This run uses the IHP SG13G2 PDK with a modified .lib file. The gates' delay, capacitance and power values were changed, so the results differ from those of the original IHP SG13G2. The other PDK files (.lef, .gds, wire RC) are unchanged.

File: src/rtl/vram_arbiter.sv
// Frame-memory arbiter: display scan reads always win, buffered pixel writes
// drain through the single RAM port during blanking, one access per cycle.
module vram_arbiter #(
    parameter int ADDR_W     = 19,
    parameter int COLOR_W    = 12,
    parameter int FIFO_DEPTH = 4
) (
    input  logic               clk_div,
    input  logic               rst,
    input  logic [9:0]         h_addr,
    input  logic [9:0]         v_addr,
    input  logic               disp_valid,
    input  logic               wr_valid,
    input  logic [ADDR_W-1:0]  wr_addr,
    input  logic [COLOR_W-1:0] wr_data,
    output logic               wr_ready,
    output logic [2:0]         wr_pending,
    output logic [ADDR_W-1:0]  mem_addr,
    output logic               mem_we,
    output logic [COLOR_W-1:0] mem_wdata,
    input  logic [COLOR_W-1:0] mem_rdata,
    output logic [23:0]        pix_data,
    output logic               pix_valid
);
    localparam int PW = $clog2(FIFO_DEPTH);
    localparam int CW = PW + 1;
    localparam int EW = ADDR_W + COLOR_W;

    typedef enum logic [1:0] {IDLE, SCAN, DRAIN} state_t;

    state_t                       state, state_nx;
    logic [FIFO_DEPTH-1:0][EW-1:0] fifo_q;
    logic [PW-1:0]                rd_ptr, wr_ptr;
    logic [CW-1:0]                count;
    logic                         push, pop;
    logic [2:0]                   vld_pipe;
    logic                         unused;

    // Rows 512..1023 alias rows 0..511, so the top row bit is dropped.
    assign unused = v_addr[9];

    always_comb begin
        state_nx = IDLE;
        if (disp_valid)
            state_nx = SCAN;
        else if (count != '0)
            state_nx = DRAIN;
    end

    assign wr_ready   = (count != CW'(FIFO_DEPTH));
    assign push       = wr_valid && wr_ready;
    assign pop        = (state_nx == DRAIN);
    assign wr_pending = 3'(count);
    assign mem_we     = (state == DRAIN);
    assign pix_valid  = vld_pipe[2];

    always_ff @(posedge clk_div) begin
        if (push)
            fifo_q[wr_ptr] <= {wr_addr, wr_data};
    end

    always_ff @(posedge clk_div) begin
        if (rst) begin
            state     <= IDLE;
            rd_ptr    <= '0;
            wr_ptr    <= '0;
            count     <= '0;
            mem_addr  <= '0;
            mem_wdata <= '0;
            vld_pipe  <= '0;
            pix_data  <= '0;
        end else begin
            state    <= state_nx;
            vld_pipe <= {vld_pipe[1:0], disp_valid};
            // vld_pipe[1] tags the RAM word arriving this cycle
            pix_data <= vld_pipe[1] ? {mem_rdata[11:8], 4'h0, mem_rdata[7:4], 4'h0,
                                       mem_rdata[3:0], 4'h0} : 24'h0;
            if (push)
                wr_ptr <= wr_ptr + 1'b1;
            if (pop)
                rd_ptr <= rd_ptr + 1'b1;
            if (push && !pop)
                count <= count + 1'b1;
            else if (!push && pop)
                count <= count - 1'b1;
            case (state_nx)
                SCAN:    mem_addr <= ADDR_W'({h_addr, v_addr[8:0]});
                DRAIN:   {mem_addr, mem_wdata} <= fifo_q[rd_ptr];
                default: ;
            endcase
        end
    end
endmodule

File: config.mk
export PLATFORM = ihp-sg13g2
export DESIGN_NAME = vram_arbiter
export DESIGN_NICKNAME = d
export VERILOG_FILES = /design/src/rtl/vram_arbiter.sv
export SDC_FILE = /design/constraint.sdc
export NUM_CORES = 1
export LEC_CHECK = 0
export BUFFER_PORTS_ARGS = -buffer_cell sg13g2_buf_2
export CAP_MARGIN = 20
export CORE_MARGIN = 35
export CORE_UTILIZATION = 58
export CTS_BUF_LIST = sg13g2_buf_4 sg13g2_buf_8
export DETAILED_ROUTE_END_ITERATION = 10
export LIB_FILES = /design/modified/sg13g2_stdcell_typ_1p20V_25C.lib
export PLACE_DENSITY_LB_ADDON = 0.12
export REMOVE_ABC_BUFFERS = 1
export SETUP_SLACK_MARGIN = 0.1
export SKIP_LAST_GASP = 1
export SYNTH_ARGS = -nofsm -noshare
export SYNTH_HDL_FRONTEND = slang
export SYNTH_SLANG_ARGS = --single-unit
File: constraint.sdc
create_clock -name clk_div -period 0.96 [get_ports clk_div]
set_input_delay 0.096 -clock clk_div [delete_from_list [all_inputs] [get_ports clk_div]]
set_output_delay 0.096 -clock clk_div [all_outputs]
set_load 0.03 [all_outputs]
File: ihp-sg13g2_excerpts/config.mk
# From ihp-sg13g2/config.mk (excerpt)
# The design's config.mk overrides what is set with ?=.
export DONT_USE_CELLS += \
sg13g2_lgcp_1 \
sg13g2_sighold \
sg13g2_slgcp_1 \
sg13g2_dfrbp_2
export IO_PLACER_V ?= Metal2
export IO_PLACER_H ?= Metal3
export CORE_MARGIN ?= 17.5
export PLACE_DENSITY ?= 0.65
export MIN_ROUTING_LAYER    ?= Metal2
export MAX_ROUTING_LAYER    ?= Metal5
File: ihp-sg13g2_excerpts/tech.lef
# From ihp-sg13g2/lef/sg13g2_tech.lef (excerpt)
LAYER Metal1
  TYPE ROUTING ;
  DIRECTION HORIZONTAL ;
  PITCH 0.42 ;
  WIDTH 0.16 ;
END Metal1
LAYER Metal2
  TYPE ROUTING ;
  DIRECTION VERTICAL ;
  PITCH 0.48 ;
  WIDTH 0.20 ;
END Metal2
LAYER Metal3
  TYPE ROUTING ;
  DIRECTION HORIZONTAL ;
  PITCH 0.42 ;
  WIDTH 0.20 ;
END Metal3
LAYER Metal4
  TYPE ROUTING ;
  DIRECTION VERTICAL ;
  PITCH 0.48 ;
  WIDTH 0.20 ;
END Metal4
LAYER Metal5
  TYPE ROUTING ;
  DIRECTION HORIZONTAL ;
  PITCH 0.42 ;
  WIDTH 0.20 ;
END Metal5
# From ihp-sg13g2/lef/sg13g2_stdcell.lef (excerpt)
SITE CoreSite
  CLASS CORE ;
  SIZE 0.48 BY 3.78 ;
END CoreSite
File: ihp-sg13g2_excerpts/setRC.tcl
# From ihp-sg13g2/setRC.tcl (excerpt)
# kohm/um and pF/um, for estimates until the routed wires are extracted.
set_layer_rc -layer Metal2 -resistance 2.53519E-03 -capacitance 1.69121E-04
set_layer_rc -layer Metal3 -resistance 1.54329E-03 -capacitance 1.82832E-04
set_layer_rc -layer Metal4 -resistance 6.31424E-04 -capacitance 1.66454E-04
set_layer_rc -layer Metal5 -resistance 6.84051E-04 -capacitance 8.57431E-05
set_wire_rc -signal -resistance 2.07259E-03 -capacitance 1.73072E-04
set_wire_rc -clock -resistance 2.48603E-03 -capacitance 1.44812E-04
File: ihp-sg13g2_excerpts/modified/cells.lib
/* modified .lib: these are not the original PDK's values */
/* An excerpt, not the whole library; the values are the modified ones that the flow read. Cells:
   for some kinds of gate, the type with the most instances after synthesis (run 1). Some cells of
   the worst setup path after layout (run 1) are included. Some of that path's arcs have their delay
   table, with only the index points near the path's slews and loads. Where several tables fit an
   arc's edges, the slowest sets its delay; tables that set no delay on this path are left out. The
   other tables are samples, cut to their first index points. Other cells, attributes and tables are
   omitted. */
/* /design/modified/sg13g2_stdcell_typ_1p20V_25C.lib (modified) */
library (sg13g2_stdcell_typ_1p20V_25C) {
  delay_model : table_lookup;
  capacitive_load_unit (1,pf);
  leakage_power_unit : "1pW";
  time_unit : "1ns";
  voltage_unit : "1V";
  input_threshold_pct_fall : 50;
  input_threshold_pct_rise : 50;
  nom_voltage : 1.2;
  output_threshold_pct_fall : 50;
  output_threshold_pct_rise : 50;
  slew_lower_threshold_pct_fall : 20;
  slew_lower_threshold_pct_rise : 20;
  slew_upper_threshold_pct_fall : 80;
  slew_upper_threshold_pct_rise : 80;
  power_lut_template (POWER_7x7ds1) {
    variable_1 : input_transition_time;
    variable_2 : total_output_net_capacitance;
  }
  lu_table_template (TIMING_DELAY_7x7ds1) {
    variable_1 : input_net_transition;
    variable_2 : total_output_net_capacitance;
  }
  power_lut_template (passive_POWER_7x1ds1) {
    variable_1 : input_transition_time;
  }
  cell (sg13g2_a21oi_2) {
    area : 14.5152;
    pin (Y) {
      direction : "output";
      function : "!((A1*A2)+B1)";
      timing () {
        related_pin : "A2";
        timing_sense : negative_unate;
        timing_type : combinational;
        cell_rise (TIMING_DELAY_7x7ds1) {
          index_1 ("0.0186, 0.0966, 0.174");
          index_2 ("0.001, 0.0468");
          values ( \
            "0.0356968, 0.130006", \
            "0.054984, 0.153199", \
            "0.0661746, 0.172684" \
          );
        }
      }
    }
    pin (A1) {
      direction : "input";
      capacitance : 0.00633621;
      rise_capacitance : 0.00627634;
      fall_capacitance : 0.00639608;
    }
    pin (A2) {
      direction : "input";
      capacitance : 0.00662751;
      rise_capacitance : 0.00672678;
      fall_capacitance : 0.00652823;
    }
    pin (B1) {
      direction : "input";
      capacitance : 0.00614772;
      rise_capacitance : 0.006302;
      fall_capacitance : 0.00599343;
    }
  }
  cell (sg13g2_a22oi_1) {
    area : 10.8486;
    cell_leakage_power : 145.808;
    pin (Y) {
      direction : "output";
      function : "!((A1*A2)+(B1*B2))";
    }
    pin (A1) {
      direction : "input";
      capacitance : 0.00338293;
      rise_capacitance : 0.00335782;
      fall_capacitance : 0.00340805;
    }
    pin (A2) {
      direction : "input";
      capacitance : 0.0033743;
      rise_capacitance : 0.0034303;
      fall_capacitance : 0.00331832;
    }
    pin (B1) {
      direction : "input";
      capacitance : 0.00331128;
      rise_capacitance : 0.0034608;
      fall_capacitance : 0.00316176;
    }
    pin (B2) {
      direction : "input";
      capacitance : 0.00328678;
      rise_capacitance : 0.00335588;
      fall_capacitance : 0.00321768;
    }
  }
  cell (sg13g2_and2_1) {
    area : 9.072;
    cell_leakage_power : 214.672;
    pin (X) {
      direction : "output";
      function : "(A*B)";
      timing () {
        related_pin : "A";
        timing_sense : positive_unate;
        timing_type : combinational;
        cell_rise (TIMING_DELAY_7x7ds1) {
          index_1 ("0.0186, 0.0966, 0.174");
          index_2 ("0.001, 0.0234");
          values ( \
            "0.0444193, 0.0905049", \
            "0.0659864, 0.112724", \
            "0.0801394, 0.127431" \
          );
        }
      }
    }
    pin (A) {
      direction : "input";
      capacitance : 0.00274596;
      rise_capacitance : 0.00274792;
      fall_capacitance : 0.002744;
    }
    pin (B) {
      direction : "input";
      capacitance : 0.00273901;
      rise_capacitance : 0.00279666;
      fall_capacitance : 0.00268136;
    }
  }
  cell (sg13g2_buf_1) {
    area : 7.2576;
    cell_leakage_power : 217.324;
    pin (X) {
      direction : "output";
      function : "A";
    }
    pin (A) {
      direction : "input";
      capacitance : 0.00269343;
      rise_capacitance : 0.00272835;
      fall_capacitance : 0.00265852;
    }
  }
  cell (sg13g2_buf_8) {
    area : 23.5872;
    pin (X) {
      direction : "output";
      function : "A";
      timing () {
        related_pin : "A";
        timing_sense : positive_unate;
        timing_type : combinational;
        cell_fall (TIMING_DELAY_7x7ds1) {
          index_1 ("0.0186, 0.0966, 0.174");
          index_2 ("0.001, 0.1872");
          values ( \
            "0.0579975, 0.118297", \
            "0.0921822, 0.153595", \
            "0.114942, 0.178346" \
          );
        }
      }
    }
    pin (A) {
      direction : "input";
      capacitance : 0.0101933;
      rise_capacitance : 0.0103635;
      fall_capacitance : 0.010023;
    }
  }
  cell (sg13g2_dfrbpq_1) {
    area : 48.9888;
    cell_leakage_power : 546.252;
    pin (Q) {
      direction : "output";
      function : "IQ";
    }
    pin (CLK) {
      direction : "input";
      capacitance : 0.0034621;
      rise_capacitance : 0.00371169;
      fall_capacitance : 0.00317091;
      internal_power () {
        rise_power (passive_POWER_7x1ds1) {
          index_1 ("0.0186, 0.0966, 0.174");
          values ( \
            "0.0151341, 0.0146049, 0.0146411" \
          );
        }
      }
    }
    pin (D) {
      direction : "input";
      capacitance : 0.00177452;
      rise_capacitance : 0.00176191;
      fall_capacitance : 0.00178715;
    }
    pin (RESET_B) {
      direction : "input";
      capacitance : 0.00635832;
      rise_capacitance : 0.00637074;
      fall_capacitance : 0.00634798;
    }
    ff (IQ,IQN) {
      clear : "RESET_B'";
      clocked_on : "CLK";
      next_state : "D";
    }
  }
  cell (sg13g2_dfrbpq_2) {
    area : 50.8032;
    pin (Q) {
      direction : "output";
      function : "IQ";
      timing () {
        related_pin : "CLK";
        timing_sense : non_unate;
        timing_type : rising_edge;
        cell_rise (TIMING_DELAY_7x7ds1) {
          index_1 ("0.0186, 0.0966");
          index_2 ("0.001, 0.0468");
          values ( \
            "0.147382, 0.210536", \
            "0.180425, 0.243571" \
          );
        }
      }
    }
    pin (CLK) {
      direction : "input";
      capacitance : 0.00347382;
      rise_capacitance : 0.00372384;
      fall_capacitance : 0.00318214;
    }
    pin (D) {
      direction : "input";
      capacitance : 0.0017791;
      rise_capacitance : 0.00176666;
      fall_capacitance : 0.00179155;
    }
    pin (RESET_B) {
      direction : "input";
      capacitance : 0.0064134;
      rise_capacitance : 0.00642635;
      fall_capacitance : 0.00640261;
    }
    ff (IQ,IQN) {
      clear : "RESET_B'";
      clocked_on : "CLK";
      next_state : "D";
    }
  }
  cell (sg13g2_inv_1) {
    area : 5.4432;
    cell_leakage_power : 81.9042;
    pin (Y) {
      direction : "output";
      function : "!(A)";
      timing () {
        related_pin : "A";
        timing_sense : negative_unate;
        timing_type : combinational;
        cell_rise (TIMING_DELAY_7x7ds1) {
          index_1 ("0.0186, 0.0966");
          index_2 ("0.001, 0.0234, 0.039");
          values ( \
            "0.0191252, 0.0789541, 0.119167", \
            "0.0370451, 0.118462, 0.160278" \
          );
        }
      }
    }
    pin (A) {
      direction : "input";
      capacitance : 0.00346961;
      rise_capacitance : 0.00353223;
      fall_capacitance : 0.00340701;
    }
  }
  cell (sg13g2_mux2_1) {
    area : 18.144;
    cell_leakage_power : 354.728;
    pin (X) {
      direction : "output";
      function : "(!S*A0)+(S*A1)";
      timing () {
        related_pin : "S";
        timing_sense : negative_unate;
        timing_type : combinational;
        when : "(A0 * !A1)";
        cell_rise (TIMING_DELAY_7x7ds1) {
          index_1 ("0.0186, 0.0966");
          index_2 ("0.001, 0.0234");
          values ( \
            "0.0739597, 0.118275", \
            "0.0952723, 0.139654" \
          );
        }
      }
      internal_power () {
        related_pin : "S";
        rise_power (POWER_7x7ds1) {
          index_1 ("0.0186, 0.0966");
          index_2 ("0.001, 0.0234");
          values ( \
            "0.0146136, 0.0152264", \
            "0.0144665, 0.0150482" \
          );
        }
      }
    }
    pin (A0) {
      direction : "input";
      capacitance : 0.00392058;
      rise_capacitance : 0.00398044;
      fall_capacitance : 0.00386069;
    }
    pin (A1) {
      direction : "input";
      capacitance : 0.0040673;
      rise_capacitance : 0.00412693;
      fall_capacitance : 0.00400767;
    }
    pin (S) {
      direction : "input";
      capacitance : 0.00712094;
      rise_capacitance : 0.00718619;
      fall_capacitance : 0.00705568;
    }
  }
  cell (sg13g2_nand2_1) {
    area : 7.2576;
    cell_leakage_power : 124.306;
    pin (Y) {
      direction : "output";
      function : "!(A*B)";
      internal_power () {
        related_pin : "B";
        rise_power (POWER_7x7ds1) {
          index_1 ("0.0186, 0.0966");
          index_2 ("0.001, 0.0234");
          values ( \
            "0.00174552, 0.00187754", \
            "0.00160901, 0.00175573" \
          );
        }
      }
    }
    pin (A) {
      direction : "input";
      capacitance : 0.00409802;
      rise_capacitance : 0.00415725;
      fall_capacitance : 0.00403879;
    }
    pin (B) {
      direction : "input";
      capacitance : 0.00422893;
      rise_capacitance : 0.00439636;
      fall_capacitance : 0.00406148;
    }
  }
  cell (sg13g2_nand3_1) {
    area : 9.072;
    pin (Y) {
      direction : "output";
      function : "!(A*B*C)";
      timing () {
        related_pin : "B";
        timing_sense : negative_unate;
        timing_type : combinational;
        cell_fall (TIMING_DELAY_7x7ds1) {
          index_1 ("0.0186, 0.0966, 0.174");
          index_2 ("0.001, 0.0234, 0.039");
          values ( \
            "0.0463839, 0.164119, 0.24503", \
            "0.0689918, 0.194067, 0.275385", \
            "0.0839001, 0.221512, 0.30425" \
          );
        }
      }
    }
    pin (A) {
      direction : "input";
      capacitance : 0.00408927;
      rise_capacitance : 0.00414035;
      fall_capacitance : 0.0040382;
    }
    pin (B) {
      direction : "input";
      capacitance : 0.00427348;
      rise_capacitance : 0.00442317;
      fall_capacitance : 0.00412378;
    }
    pin (C) {
      direction : "input";
      capacitance : 0.00423042;
      rise_capacitance : 0.00440236;
      fall_capacitance : 0.00405849;
    }
  }
  cell (sg13g2_nor2_1) {
    area : 7.2576;
    cell_leakage_power : 86.2404;
    pin (Y) {
      direction : "output";
      function : "!(A+B)";
    }
    pin (A) {
      direction : "input";
      capacitance : 0.00413532;
      rise_capacitance : 0.00409656;
      fall_capacitance : 0.00417408;
    }
    pin (B) {
      direction : "input";
      capacitance : 0.00396992;
      rise_capacitance : 0.00407017;
      fall_capacitance : 0.00386966;
    }
  }
  cell (sg13g2_nor2_2) {
    area : 10.8864;
    pin (Y) {
      direction : "output";
      function : "!(A+B)";
      timing () {
        related_pin : "B";
        timing_sense : negative_unate;
        timing_type : combinational;
        cell_fall (TIMING_DELAY_7x7ds1) {
          index_1 ("0.0186, 0.0966, 0.174");
          index_2 ("0.001, 0.0234, 0.039");
          values ( \
            "0.0150154, 0.0361839, 0.0494417", \
            "0.0293613, 0.0661578, 0.0831744", \
            "0.0369222, 0.0857766, 0.107543" \
          );
        }
      }
    }
    pin (A) {
      direction : "input";
      capacitance : 0.00789252;
      rise_capacitance : 0.00783034;
      fall_capacitance : 0.00795469;
    }
    pin (B) {
      direction : "input";
      capacitance : 0.00762188;
      rise_capacitance : 0.00782152;
      fall_capacitance : 0.00742221;
    }
  }
  cell (sg13g2_o21ai_1) {
    area : 9.072;
    cell_leakage_power : 277.342;
    pin (Y) {
      direction : "output";
      function : "!((A1+A2)*B1)";
      timing () {
        related_pin : "A1";
        timing_sense : negative_unate;
        timing_type : combinational;
        cell_rise (TIMING_DELAY_7x7ds1) {
          index_1 ("0.0186, 0.0966, 0.174");
          index_2 ("0.001, 0.0234");
          values ( \
            "0.0655047, 0.219154", \
            "0.0934413, 0.250911", \
            "0.111606, 0.27809" \
          );
        }
      }
    }
    pin (A1) {
      direction : "input";
      capacitance : 0.00357384;
      rise_capacitance : 0.00367203;
      fall_capacitance : 0.00347566;
    }
    pin (A2) {
      direction : "input";
      capacitance : 0.00354104;
      rise_capacitance : 0.00373919;
      fall_capacitance : 0.00334288;
    }
    pin (B1) {
      direction : "input";
      capacitance : 0.00340221;
      rise_capacitance : 0.0034976;
      fall_capacitance : 0.00330682;
    }
  }
  cell (sg13g2_or3_1) {
    area : 12.7008;
    cell_leakage_power : 153.623;
    pin (X) {
      direction : "output";
      function : "(A+B+C)";
      timing () {
        related_pin : "A";
        timing_sense : positive_unate;
        timing_type : combinational;
        cell_rise (TIMING_DELAY_7x7ds1) {
          index_1 ("0.0186, 0.0966, 0.174");
          index_2 ("0.001, 0.0234, 0.039");
          values ( \
            "0.0426072, 0.08725, 0.116099", \
            "0.0695917, 0.114495, 0.143317", \
            "0.0879377, 0.133562, 0.162359" \
          );
        }
      }
    }
    pin (A) {
      direction : "input";
      capacitance : 0.00254235;
      rise_capacitance : 0.00255271;
      fall_capacitance : 0.00253199;
    }
    pin (B) {
      direction : "input";
      capacitance : 0.00247708;
      rise_capacitance : 0.00251309;
      fall_capacitance : 0.00244106;
    }
    pin (C) {
      direction : "input";
      capacitance : 0.00235502;
      rise_capacitance : 0.0024494;
      fall_capacitance : 0.00226064;
    }
  }
  cell (sg13g2_tiehi) {
    area : 7.2576;
    cell_leakage_power : 85.9378;
    pin (L_HI) {
      direction : "output";
      function : "1";
    }
  }
  cell (sg13g2_xnor2_1) {
    area : 14.5152;
    cell_leakage_power : 272.674;
    pin (Y) {
      direction : "output";
      function : "!(A^B)";
      timing () {
        related_pin : "A";
        timing_sense : non_unate;
        timing_type : combinational;
        cell_rise (TIMING_DELAY_7x7ds1) {
          index_1 ("0.0186, 0.0966");
          index_2 ("0.001, 0.0234");
          values ( \
            "0.0402531, 0.137947", \
            "0.060634, 0.161751" \
          );
        }
      }
    }
    pin (A) {
      direction : "input";
      capacitance : 0.00618397;
      rise_capacitance : 0.00622048;
      fall_capacitance : 0.00614746;
    }
    pin (B) {
      direction : "input";
      capacitance : 0.00559714;
      rise_capacitance : 0.00562057;
      fall_capacitance : 0.00557371;
    }
  }
}
# results with the modified .lib
======== Cells and area after synthesis (run 1), for the excerpt's cell types ========
instances and area
  cell              number  total area (µm²)
  dfrbpq_1          178     8720.0
  mux2_1            123     2231.7
  nand2_1           41      297.6
  and2_1            25      226.8
  a22oi_1           19      206.1
  buf_1             18      130.6
  buf_8             7       165.1
  nor2_1            7       50.8
  nand3_1           6       54.4
  inv_1             6       32.7
  o21ai_1           5       45.4
  xnor2_1           3       43.5
  a21oi_2           1       14.5
  or3_1             1       12.7
  nor2_2            1       10.9
  tiehi             1       7.3
  other types (17)  89      2204.5
  total             531     14454.6

======== Worst setup path after layout (run 1), arc by arc ========
With extracted wires. A load is pins plus wire; the timer also models wire resistance, so a delay can differ from the table's value at that load.
launch
  kind .................................... register to register
  clock arrival at the launching flip-flop .. 0.2931 ns
arc by arc
  cell      timing arc  edges         input wire delay (ns)  input slew (ns)  fanout  output load (pF)  arc delay (ns)
  dfrbpq_2  CLK -> Q    rise -> rise  0.0000                 0.0277           3       0.0213            0.1792
  nor2_2    B -> Y      rise -> fall  0.0002                 0.0487           2       0.0119            0.0337
  a21oi_2   A2 -> Y     fall -> rise  0.0001                 0.0248           6       0.0378            0.1127
  nand3_1   B -> Y      rise -> fall  0.0009                 0.1234           2       0.0209            0.1888
  buf_4     A -> X      fall -> fall  0.0002                 0.1708           2       0.0389            0.1386
  buf_8     A -> X      fall -> fall  0.0003                 0.0437           4       0.0423            0.0820
  mux2_1    S -> X      fall -> rise  0.0013                 0.0286           1       0.0058            0.0862
end of the path
  arrival time ............................ 1.1175 ns
  data required time ...................... 1.1474 ns
  path slack .............................. 0.0299 ns

# results with the modified .lib
==> impl_metrics.json, run 1 <==
{
  "yosysUniqueCellTypes": 33,
  "yosysTopAreaCellShare_pct": 60.3,
  "synth-main-ff-cell": "dfrbpq_1",
  "cap_violations": 0,
  "finalWirelength_um": 30300,
  "cts.sinks": 178,
  "finalCritPeriodShare_pct": 96.9,
  "htree_levels": 5,
  "drv_fanout": 1,
  "place_congestion": 0.574,
  "clk_latency_ns": 0.29,
  "antenna_found_initial": 0,
  "post-dp-hpwl_um": 21100,
  "critical_path_required_ns": 1.15,
  "clockBufferDepth": 3,
  "drtPass1Iterations": 4,
  "vias_per_cell": 5.36,
  "status": "finished, violations left",
  "setup_viol_count_final": 0,
  "yosys.area.top_type": "dfrbpq_1",
  "nNetsFinal": 1040,
  "maxSlewViolCount": 0,
  "io_pins": 128,
  "avgSynthCellArea_um2": 27.2,
  "switching_share_pct": 15.6,
  "grt_pass1_wl_um": 44000,
  "initial_utilization_pct": 59.2,
  "rows": 41,
  "layout_commonest_cell": "tiehi",
  "syn_area_um2": 14500,
  "p_comb_share_pct": 13.0,
  "metal4_length_um": 349,
  "fp.dieH_um": 228,
  "grt_pass1_vias": 5746,
  "pwr-share-clk_pct": 24.1,
  "drt-metal2-wl_um": 17000,
  "drt_iter0_drc": 172,
  "fillers": 834,
  "drc_errors": 0,
  "ys_seq_elements": 178,
  "port-buffer-count": 114,
  "p_int_mw": 23.7,
  "worstPathMaxFanout": 6,
  "pwr-share-seq_pct": 63.0,
  "p_leak_nw": 734,
  "grt-ovfl-total": 0,
  "grt_setup_unrepaired": "true",
  "yosysSeqAreaShare_pct": 60.3,
  "cts_tree": "built",
  "grt_use_total_pct": 7.50,
  "holdWs_ns": 0.0349,
  "metal3_length_um": 13000,
  "crit_path_start_kind": "flip-flop",
  "grt_max_degree": 17,
  "rrSetupSlack_ns": 0.03,
  "min_path_type": "primary input to flip-flop",
  "powerDensity_nw_per_um2": 1430,
  "relSlewSlack_pct": 88.4,
  "layout_common_cells": "178 x tiehi, 175 x dfrbpq_1, 123 x mux2_1",
  "end_kind": "flip-flop",
  "irDropWorstVdd_uv": 30500,
  "tap_cells": 0,
  "path_class": "flip-flop to flip-flop",
  "clockRootBuffer": "buf_8",
  "failed_checks": "max-fanout violations",
  "antenna_left": 0,
  "finalHoldViolations": 0,
  "core_area_um2": 24400,
  "fin_tns_setup_ns": 0,
  "worstPathArrival_ns": 1.12,
  "syn_inst": 531,
  "diodes": 0,
  "utilization_pct": 80.5,
  "yosys_warnings": 1,
  "finClkSkew_ns": 0.00617,
  "worst_pin_slew_ns": 0.291,
  "p_switching_mw": 4.36,
  "clkTransAtPathRegs_ns": 0.03,
  "max_freq_ghz": 1.08,
  "ys_top_cells_by_area": "dfrbpq_1 60%, mux2_1 15%, mux4_1 8.2%",
  "dieArea_um2": 51900,
  "drive_above_1_share_pct": 22.8,
  "period_needed_ns": 0.930,
  "cts_buffers": 49,
  "via_count": 5278,
  "die_w_um": 228,
  "area_delta_synth_final_pct": 35.9,
  "drt-wirelength-per-cell_um": 30.8
}
through the flow:
stage                     instances  power (mW)  instance area (um2)  worst slack (ns)
after floorplan                 669        20.2                14900             -1.09
after global placement          837        20.8                16700            0.0414
after detailed placement        837        21.0                16700            0.0141
after CTS                       974        28.0                19200            0.0739
after global routing            985        28.8                19600           -0.0187
final                           985        28.1                19600            0.0299
cells in the mapped netlist, drive strengths merged (6+ instances only):
cell type,number
dfrbpq,178
mux2,125
buf,50
nand2,41
mux4,31
and2,25
a22oi,19
a21o,13
nor2,8
inv,7
nand3,6
sequential cells by signal, summed over array words and instances, names as in the netlist:
signal and cells:
fifo_q 124, mem_addr 19, rd_ptr 2, wr_ptr 2
mem_wdata 12, pix_data 12, vld_pipe 2, state 2
wr_pending 3
per-layer routing:
| layer | GRT usage, % | part of all wire (%) |
|---|---|---|
| Metal2 | 19.4 | 56 |
| Metal3 | 11.5 | 43 |
| Metal4 | 0 | 1.2 |
| Metal5 | 0 | 0 |
power groups by stage:
stage	clock [mW]	combinational [mW]	sequential, mW
after floorplan	0	2.54	17.7
after global placement	0	3.15	17.7
after detailed placement	0	3.21	17.8
after CTS	6.81	3.52	17.7
after global routing	7.15	3.84	17.8
final	6.75	3.64	17.7
worst max-delay path, cell delays in order, from the launching register on:
cell      delay (ns)
dfrbpq_2        0.18
nor2_2          0.03
a21oi_2         0.11
nand3_1         0.19
buf_4           0.14
buf_8           0.08
mux2_1          0.09
cell families (layout without fill, tap and decap cells):
kind of cell / Yosys count / count (layout) / synth area share, %
XOR/XNOR: 4 / 4 / 0.402
multiplexers: 156 / 156 / 23.9
flip-flops: 178 / 178 / 60.3
AND/OR/NAND/NOR: 91 / 91 / 5.25
AO/OA/AOI/OAI: 43 / 43 / 3.33
buffers and inverters: 57 / 323 / 6.70
other: 2 / 190 / 0.100
path summary, 6_finish.rpt:
path	startpoint	end	cells after the start
hold reg to reg	state[0]	vld_pipe[1]	1
hold / removal	rst	wr_pending[2]	4
setup / recovery	wr_pending[0]	fifo_q[17]	6
setup reg to reg	wr_pending[0]	fifo_q[17]	6
layout make-up:
| class | count | area [um2] | share of cell area, % |
|---|---|---|---|
| sequential | 178 | 8730 | 44.4 |
| multi-input combinational | 294 | 4760 | 24.2 |
| timing repair buffer | 253 | 3510 | 17.8 |
| tie | 190 | 1380 | 7.02 |
| clock buffer | 49 | 1160 | 5.88 |
| clock inverter | 14 | 76.2 | 0.388 |
| inverter | 7 | 39.9 | 0.203 |
timing repair:
action                                 4_1_cts  5_1_grt
resized for setup                           21       28
endpoints found under the hold margin      157        0
setup buffers                               10       11
setup endpoints to repair                  113      142
pin swaps                                    4        4
hold buffers                                64        0
(Power assumes the default switching activity.)
==> run 2, diff against run 1 <==
--- a/config.mk
+++ b/config.mk
@@ -7,12 +7,13 @@
 export LEC_CHECK = 0
 export BUFFER_PORTS_ARGS = -buffer_cell sg13g2_buf_2
 export CAP_MARGIN = 20
-export CORE_MARGIN = 35
+export CORE_MARGIN = 20
 export CORE_UTILIZATION = 58
 export CTS_BUF_LIST = sg13g2_buf_4 sg13g2_buf_8
 export DETAILED_ROUTE_END_ITERATION = 10
 export LIB_FILES = /design/modified/sg13g2_stdcell_typ_1p20V_25C.lib
 export PLACE_DENSITY_LB_ADDON = 0.12
+export RECOVER_POWER = 25
 export REMOVE_ABC_BUFFERS = 1
 export SETUP_SLACK_MARGIN = 0.1
 export SKIP_LAST_GASP = 1
# results with the modified .lib
==> impl_metrics.json, run 2 (synthesis results as in run 1) <==
{
  "initial_utilization_pct": 59.2,
  "p_leak_nw": 745,
  "drv_fanout": 1,
  "slowest_stage": "dfrbpq_2",
  "clkTransAtPathRegs_ns": 0.03,
  "grt_max_degree": 17,
  "drt-wirelength-per-cell_um": 27.3,
  "place_congestion": 0.552,
  "holdWs_ns": 0.0832,
  "largest_reg_flops": 124,
  "p_comb_share_pct": 12.6,
  "nNetsFinal": 1034,
  "relSlewSlack_pct": 92.8,
  "clk_latency_ns": 0.29,
  "min_path_type": "primary input to flip-flop",
  "io_pins": 128,
  "diodes": 0,
  "drtPass1Iterations": 4,
  "r2r_start": "wr_pending[0]",
  "core_area_um2": 24400,
  "finalWirelength_um": 26800,
  "slowest_delay_ns": 0.18,
  "htree_levels": 5,
  "max_freq_ghz": 1.13,
  "grt-ovfl-total": 0,
  "finalHoldViolations": 0,
  "vias_per_cell": 5.28,
  "layout_common_cells": "178 x tiehi, 174 x dfrbpq_1, 123 x mux2_1",
  "cts_tree": "built",
  "fin_tns_setup_ns": 0,
  "worstPathMaxFanout": 8,
  "die_w_um": 198,
  "status": "finished, violations left",
  "preCtsSetupSlack_ns": 0.00112,
  "drt_iter0_drc": 164,
  "finClkSkew_ns": 0.00571,
  "postLayoutCellArea_um2": 19400,
  "post-dp-hpwl_um": 18700,
  "switching_share_pct": 15.5,
  "grt_setup_unrepaired": "true",
  "end_kind": "flip-flop",
  "crit_chain": "nor2_2 > a21oi_2 > nand3_1 > buf_8 > buf_16 > mux2_2",
  "port-buffer-count": 114,
  "crit_start": "wr_pending[0]",
  "drc_errors": 0,
  "p_switching_mw": 4.32,
  "setup_viol_count_final": 0,
  "failed_checks": "max-fanout violations",
  "crit_path_start_kind": "flip-flop",
  "layout_commonest_cell": "tiehi",
  "maxSlewViolCount": 0,
  "fin_ws_ns": 0.0742,
  "grt_pass1_vias": 5586,
  "drive_above_1_share_pct": 18.5,
  "via_count": 5168,
  "antenna_left": 0,
  "pwr-share-seq_pct": 63.2,
  "powerDensity_nw_per_um2": 1440,
  "fp.dieH_um": 198,
  "cts.sinks": 178,
  "clockRootBuffer": "buf_8",
  "p_int_mw": 23.6,
  "antenna_found_initial": 0,
  "period_needed_ns": 0.886,
  "top_register": "fifo_q",
  "area_delta_synth_final_pct": 34.1,
  "critical_path_required_ns": 1.15,
  "cap_violations": 0,
  "grt_use_total_pct": 9.09,
  "worstPathArrival_ns": 1.08,
  "grt_pass1_wl_um": 40600,
  "reg_top3": "fifo_q x124, mem_addr x19",
  "path_class": "flip-flop to flip-flop",
  "clockBufferDepth": 3,
  "finalCritPeriodShare_pct": 92.3,
  "final_cell_count_no_fill": 979,
  "cts_buffers": 49,
  "pwr-share-clk_pct": 24.2,
  "worst_pin_slew_ns": 0.181,
  "rows": 41,
  "dieArea_um2": 39200,
  "placed_cells": 838,
  "placed_area_um2": 16600,
  "hold_start": "disp_valid",
  "irDropWorstVdd_uv": 30200,
  "tap_cells": 0
}
## run 2: power groups by stage
stage	Sequential (mW)	Clock, mW	Combinational, mW
after global routing	17.8	7.14	3.72
after CTS	17.7	6.81	3.43
final	17.7	6.76	3.52
after floorplan	17.7	0	2.54
after detailed placement	17.8	0	3.18
after global placement	17.7	0	3.11
## run 2: path summary, 6_finish.rpt
check | endpoint | slack [ns] | cells past startpoint
max | fifo_q[42] | 0.07 | 6
min | rd_ptr[1] | 0.08 | 4
max reg2reg | fifo_q[42] | 0.07 | 6
min reg2reg | mem_wdata[9] | 0.25 | 1
## run 2: area by class of cell
cell class                      instances  area [um2]
Fill cell                             864        5020
Clock inverter                         14        76.2
Sequential cell                       178        8730
Clock buffer                           49        1160
Tie cell                              190        1380
Timing Repair Buffer                  247        3240
Inverter                                7        39.9
Multi-Input combinational cell        294        4760
## run 2: metal layers
metal   GRT usage (%)  vias to the layer above  wire length, um
Metal1              -                     2755                -
Metal2           23.5                     2345            15100
Metal3           13.8                       68            11300
Metal4          0.171                        0              381
Metal5              0                        -                0
## run 2: metrics by stage
stage / util [%] / total power, mW
after global routing: 79.4 / 28.6
after global placement: 68.2 / 20.8
final: 79.4 / 27.9
after CTS: 78.1 / 27.9
after floorplan: - / 20.2
after detailed placement: 68.2 / 20.9
## run 2: worst max-delay path, delay by kind of cell (launching register included)
family	cells	cell delay [ns]
compound gates	1	0.11
buf+inv	2	0.23
flops	1	0.18
mux	1	0.09
simple gates	2	0.17
## run 2: timing repair
item                                    CTS  global route
endpoints found under the setup margin  154           129
setup buffers                             4            11
cloned                                    0             0
hold endpoints to repair                156             0
resized for setup                        28            30
pin swaps                                 4             5
hold buffers                             63             0
==> run 3, diff against run 2 <==
--- a/config.mk
+++ b/config.mk
@@ -13,7 +13,6 @@
 export DETAILED_ROUTE_END_ITERATION = 10
 export LIB_FILES = /design/modified/sg13g2_stdcell_typ_1p20V_25C.lib
 export PLACE_DENSITY_LB_ADDON = 0.12
-export RECOVER_POWER = 25
 export REMOVE_ABC_BUFFERS = 1
 export SETUP_SLACK_MARGIN = 0.1
 export SKIP_LAST_GASP = 1
# results with the modified .lib
==> impl_metrics.json, run 3 (synthesis results as in run 1) <==
{
  "period_needed_ns": 0.891,
  "switching_share_pct": 15.5,
  "pwr-share-clk_pct": 24.2,
  "largest_reg_flops": 124,
  "drt-wirelength-per-cell_um": 27.4,
  "post-dp-hpwl_um": 18700,
  "grt_use_total_pct": 9.09,
  "area_delta_synth_final_pct": 34.6,
  "path_class": "flip-flop to flip-flop",
  "place_congestion": 0.552,
  "layout_common_cells": "178 x tiehi, 173 x dfrbpq_1, 123 x mux2_1",
  "drtPass1Iterations": 4,
  "finalCritPeriodShare_pct": 92.8,
  "max_freq_ghz": 1.12,
  "grt_setup_unrepaired": "true",
  "end_kind": "flip-flop",
  "maxSlewViolCount": 0,
  "finClkSkew_ns": 0.00575,
  "crit_path_start_kind": "flip-flop",
  "top_register": "fifo_q",
  "powerDensity_nw_per_um2": 1440,
  "drt-metal2-wl_um": 15100,
  "grt_pass1_wl_um": 40600,
  "finalHoldViolations": 0,
  "grt_max_degree": 17,
  "drive_above_1_share_pct": 22.9,
  "htree_levels": 5,
  "r2r_start": "wr_pending[0]",
  "rrSetupSlack_ns": 0.07,
  "crit_end": "fifo_q[42]",
  "diodes": 0,
  "cts_tree": "built",
  "clk_latency_ns": 0.29,
  "core_area_um2": 24400,
  "layout_commonest_cell": "tiehi",
  "port-buffer-count": 114,
  "metal3_length_um": 11300,
  "cap_violations": 0,
  "antenna_left": 0,
  "cts_buffers": 49,
  "p_comb_share_pct": 12.7,
  "drt_iter0_drc": 181,
  "clockBufferDepth": 3,
  "pwr-share-seq_pct": 63.1,
  "failed_checks": "max-fanout violations",
  "finalWirelength_um": 26800,
  "rows": 41,
  "irDropWorstVdd_uv": 30300,
  "r2r_cells": 6,
  "worstPathMaxFanout": 8,
  "io_pins": 128,
  "antenna_found_initial": 0,
  "setup_viol_count_final": 0,
  "initial_utilization_pct": 59.2,
  "holdWs_ns": 0.0365,
  "timing.rr.end": "fifo_q[42]",
  "status": "finished, violations left",
  "cts.sinks": 178,
  "clkTransAtPathRegs_ns": 0.03,
  "clockRootBuffer": "buf_8",
  "via_count": 5183,
  "nNetsFinal": 1034,
  "p_leak_nw": 749,
  "crit_start": "wr_pending[0]",
  "grt-ovfl-total": 0,
  "metal4_length_um": 385,
  "critical_path_required_ns": 1.15,
  "total_power_mw": 28.0,
  "fp.dieH_um": 198,
  "worst_pin_slew_ns": 0.179,
  "drc_errors": 0,
  "worstPathArrival_ns": 1.08,
  "drv_fanout": 1,
  "p_int_mw": 23.6,
  "grt_pass1_vias": 5586,
  "min_path_type": "primary input to flip-flop",
  "postLayoutCellArea_um2": 19500,
  "reg_top3": "fifo_q x124, mem_addr x19",
  "fillers": 841,
  "placed_area_um2": 16600,
  "relSlewSlack_pct": 92.9,
  "vias_per_cell": 5.29,
  "p_switching_mw": 4.33,
  "utilization_pct": 79.7,
  "tap_cells": 0,
  "die_w_um": 198,
  "dieArea_um2": 39200
}
==> run 3: cell count changes in the layout (fill, tap and decap cells not counted) <==
cell,delta
dfrbpq_2,+1
dfrbpq_1,-1
buf_1,-42
buf_2,+42
==> run 3: layer usage <==
layer / GRT usage [%] / up-vias / share of wire, %
Metal3: 13.8 / 65 / 42
Metal5: 0 / - / 0
Metal4: 0.171 / 0 / 1.4
Metal2: 23.5 / 2364 / 56
Metal1: - / 2754 / -
==> run 3: power groups by stage <==
| stage | Sequential [mW] | Clock, mW | Combinational (mW) |
|---|---|---|---|
| 3_5_place_dp | 17.8 | 0 | 3.18 |
| 5_1_grt | 17.8 | 7.14 | 3.74 |
| 3_3_place_gp | 17.7 | 0 | 3.11 |
| 2_1_floorplan | 17.7 | 0 | 2.54 |
| 4_1_cts | 17.7 | 6.81 | 3.43 |
| 6_report | 17.7 | 6.77 | 3.55 |
==> run 3: layout make-up <==
type | instances | area (um2) | share of cell area [%]
sequential | 178 | 8730 | 44.9
multi-input combinational | 294 | 4760 | 24.4
timing repair buffer | 247 | 3320 | 17.1
tie | 190 | 1380 | 7.09
clock buffer | 49 | 1160 | 5.94
clock inverter | 14 | 76.2 | 0.392
inverter | 7 | 39.9 | 0.205
==> run 3: what timing repair did <==
action | 4_1_cts | 5_1_grt
hold buffers | 63 | 0
endpoints found under the hold margin | 156 | 0
setup buffers | 4 | 11
pin swaps | 4 | 5
resized for setup | 28 | 30
setup endpoints to repair | 154 | 129
==> run 3: how the worst min path moves through the flow <==
stage / from / endpoint / slack, ns / depth (start not counted)
after floorplan: rst / wr_pending[1] / 0.14 / 1
after global placement: mem_rdata[0] / pix_data[4] / 0.22 / 2
after detailed placement: mem_rdata[8] / pix_data[20] / 0.22 / 2
after CTS: disp_valid / rd_ptr[1] / 0.02 / 4
after global routing: disp_valid / rd_ptr[1] / 0.02 / 4
final: disp_valid / rd_ptr[1] / 0.04 / 4
==> run 3: per-stage QoR <==
stage	setup WS [ns]	cells	setup TNS (ns)
after global placement	0.0183	838	0
after detailed placement	0.00112	838	0
final	0.0691	979	0
after floorplan	-1.09	669	-131.01
after global routing	0.0288	979	0
after CTS	0.0967	968	0
==> run 3: worst max-delay path, cell delays in order, from the launching register on <==
cell	delay, ns
dfrbpq_2	0.18
nor2_2	0.04
a21oi_2	0.12
nand3_1	0.13
buf_8	0.14
buf_16	0.09
mux2_2	0.09
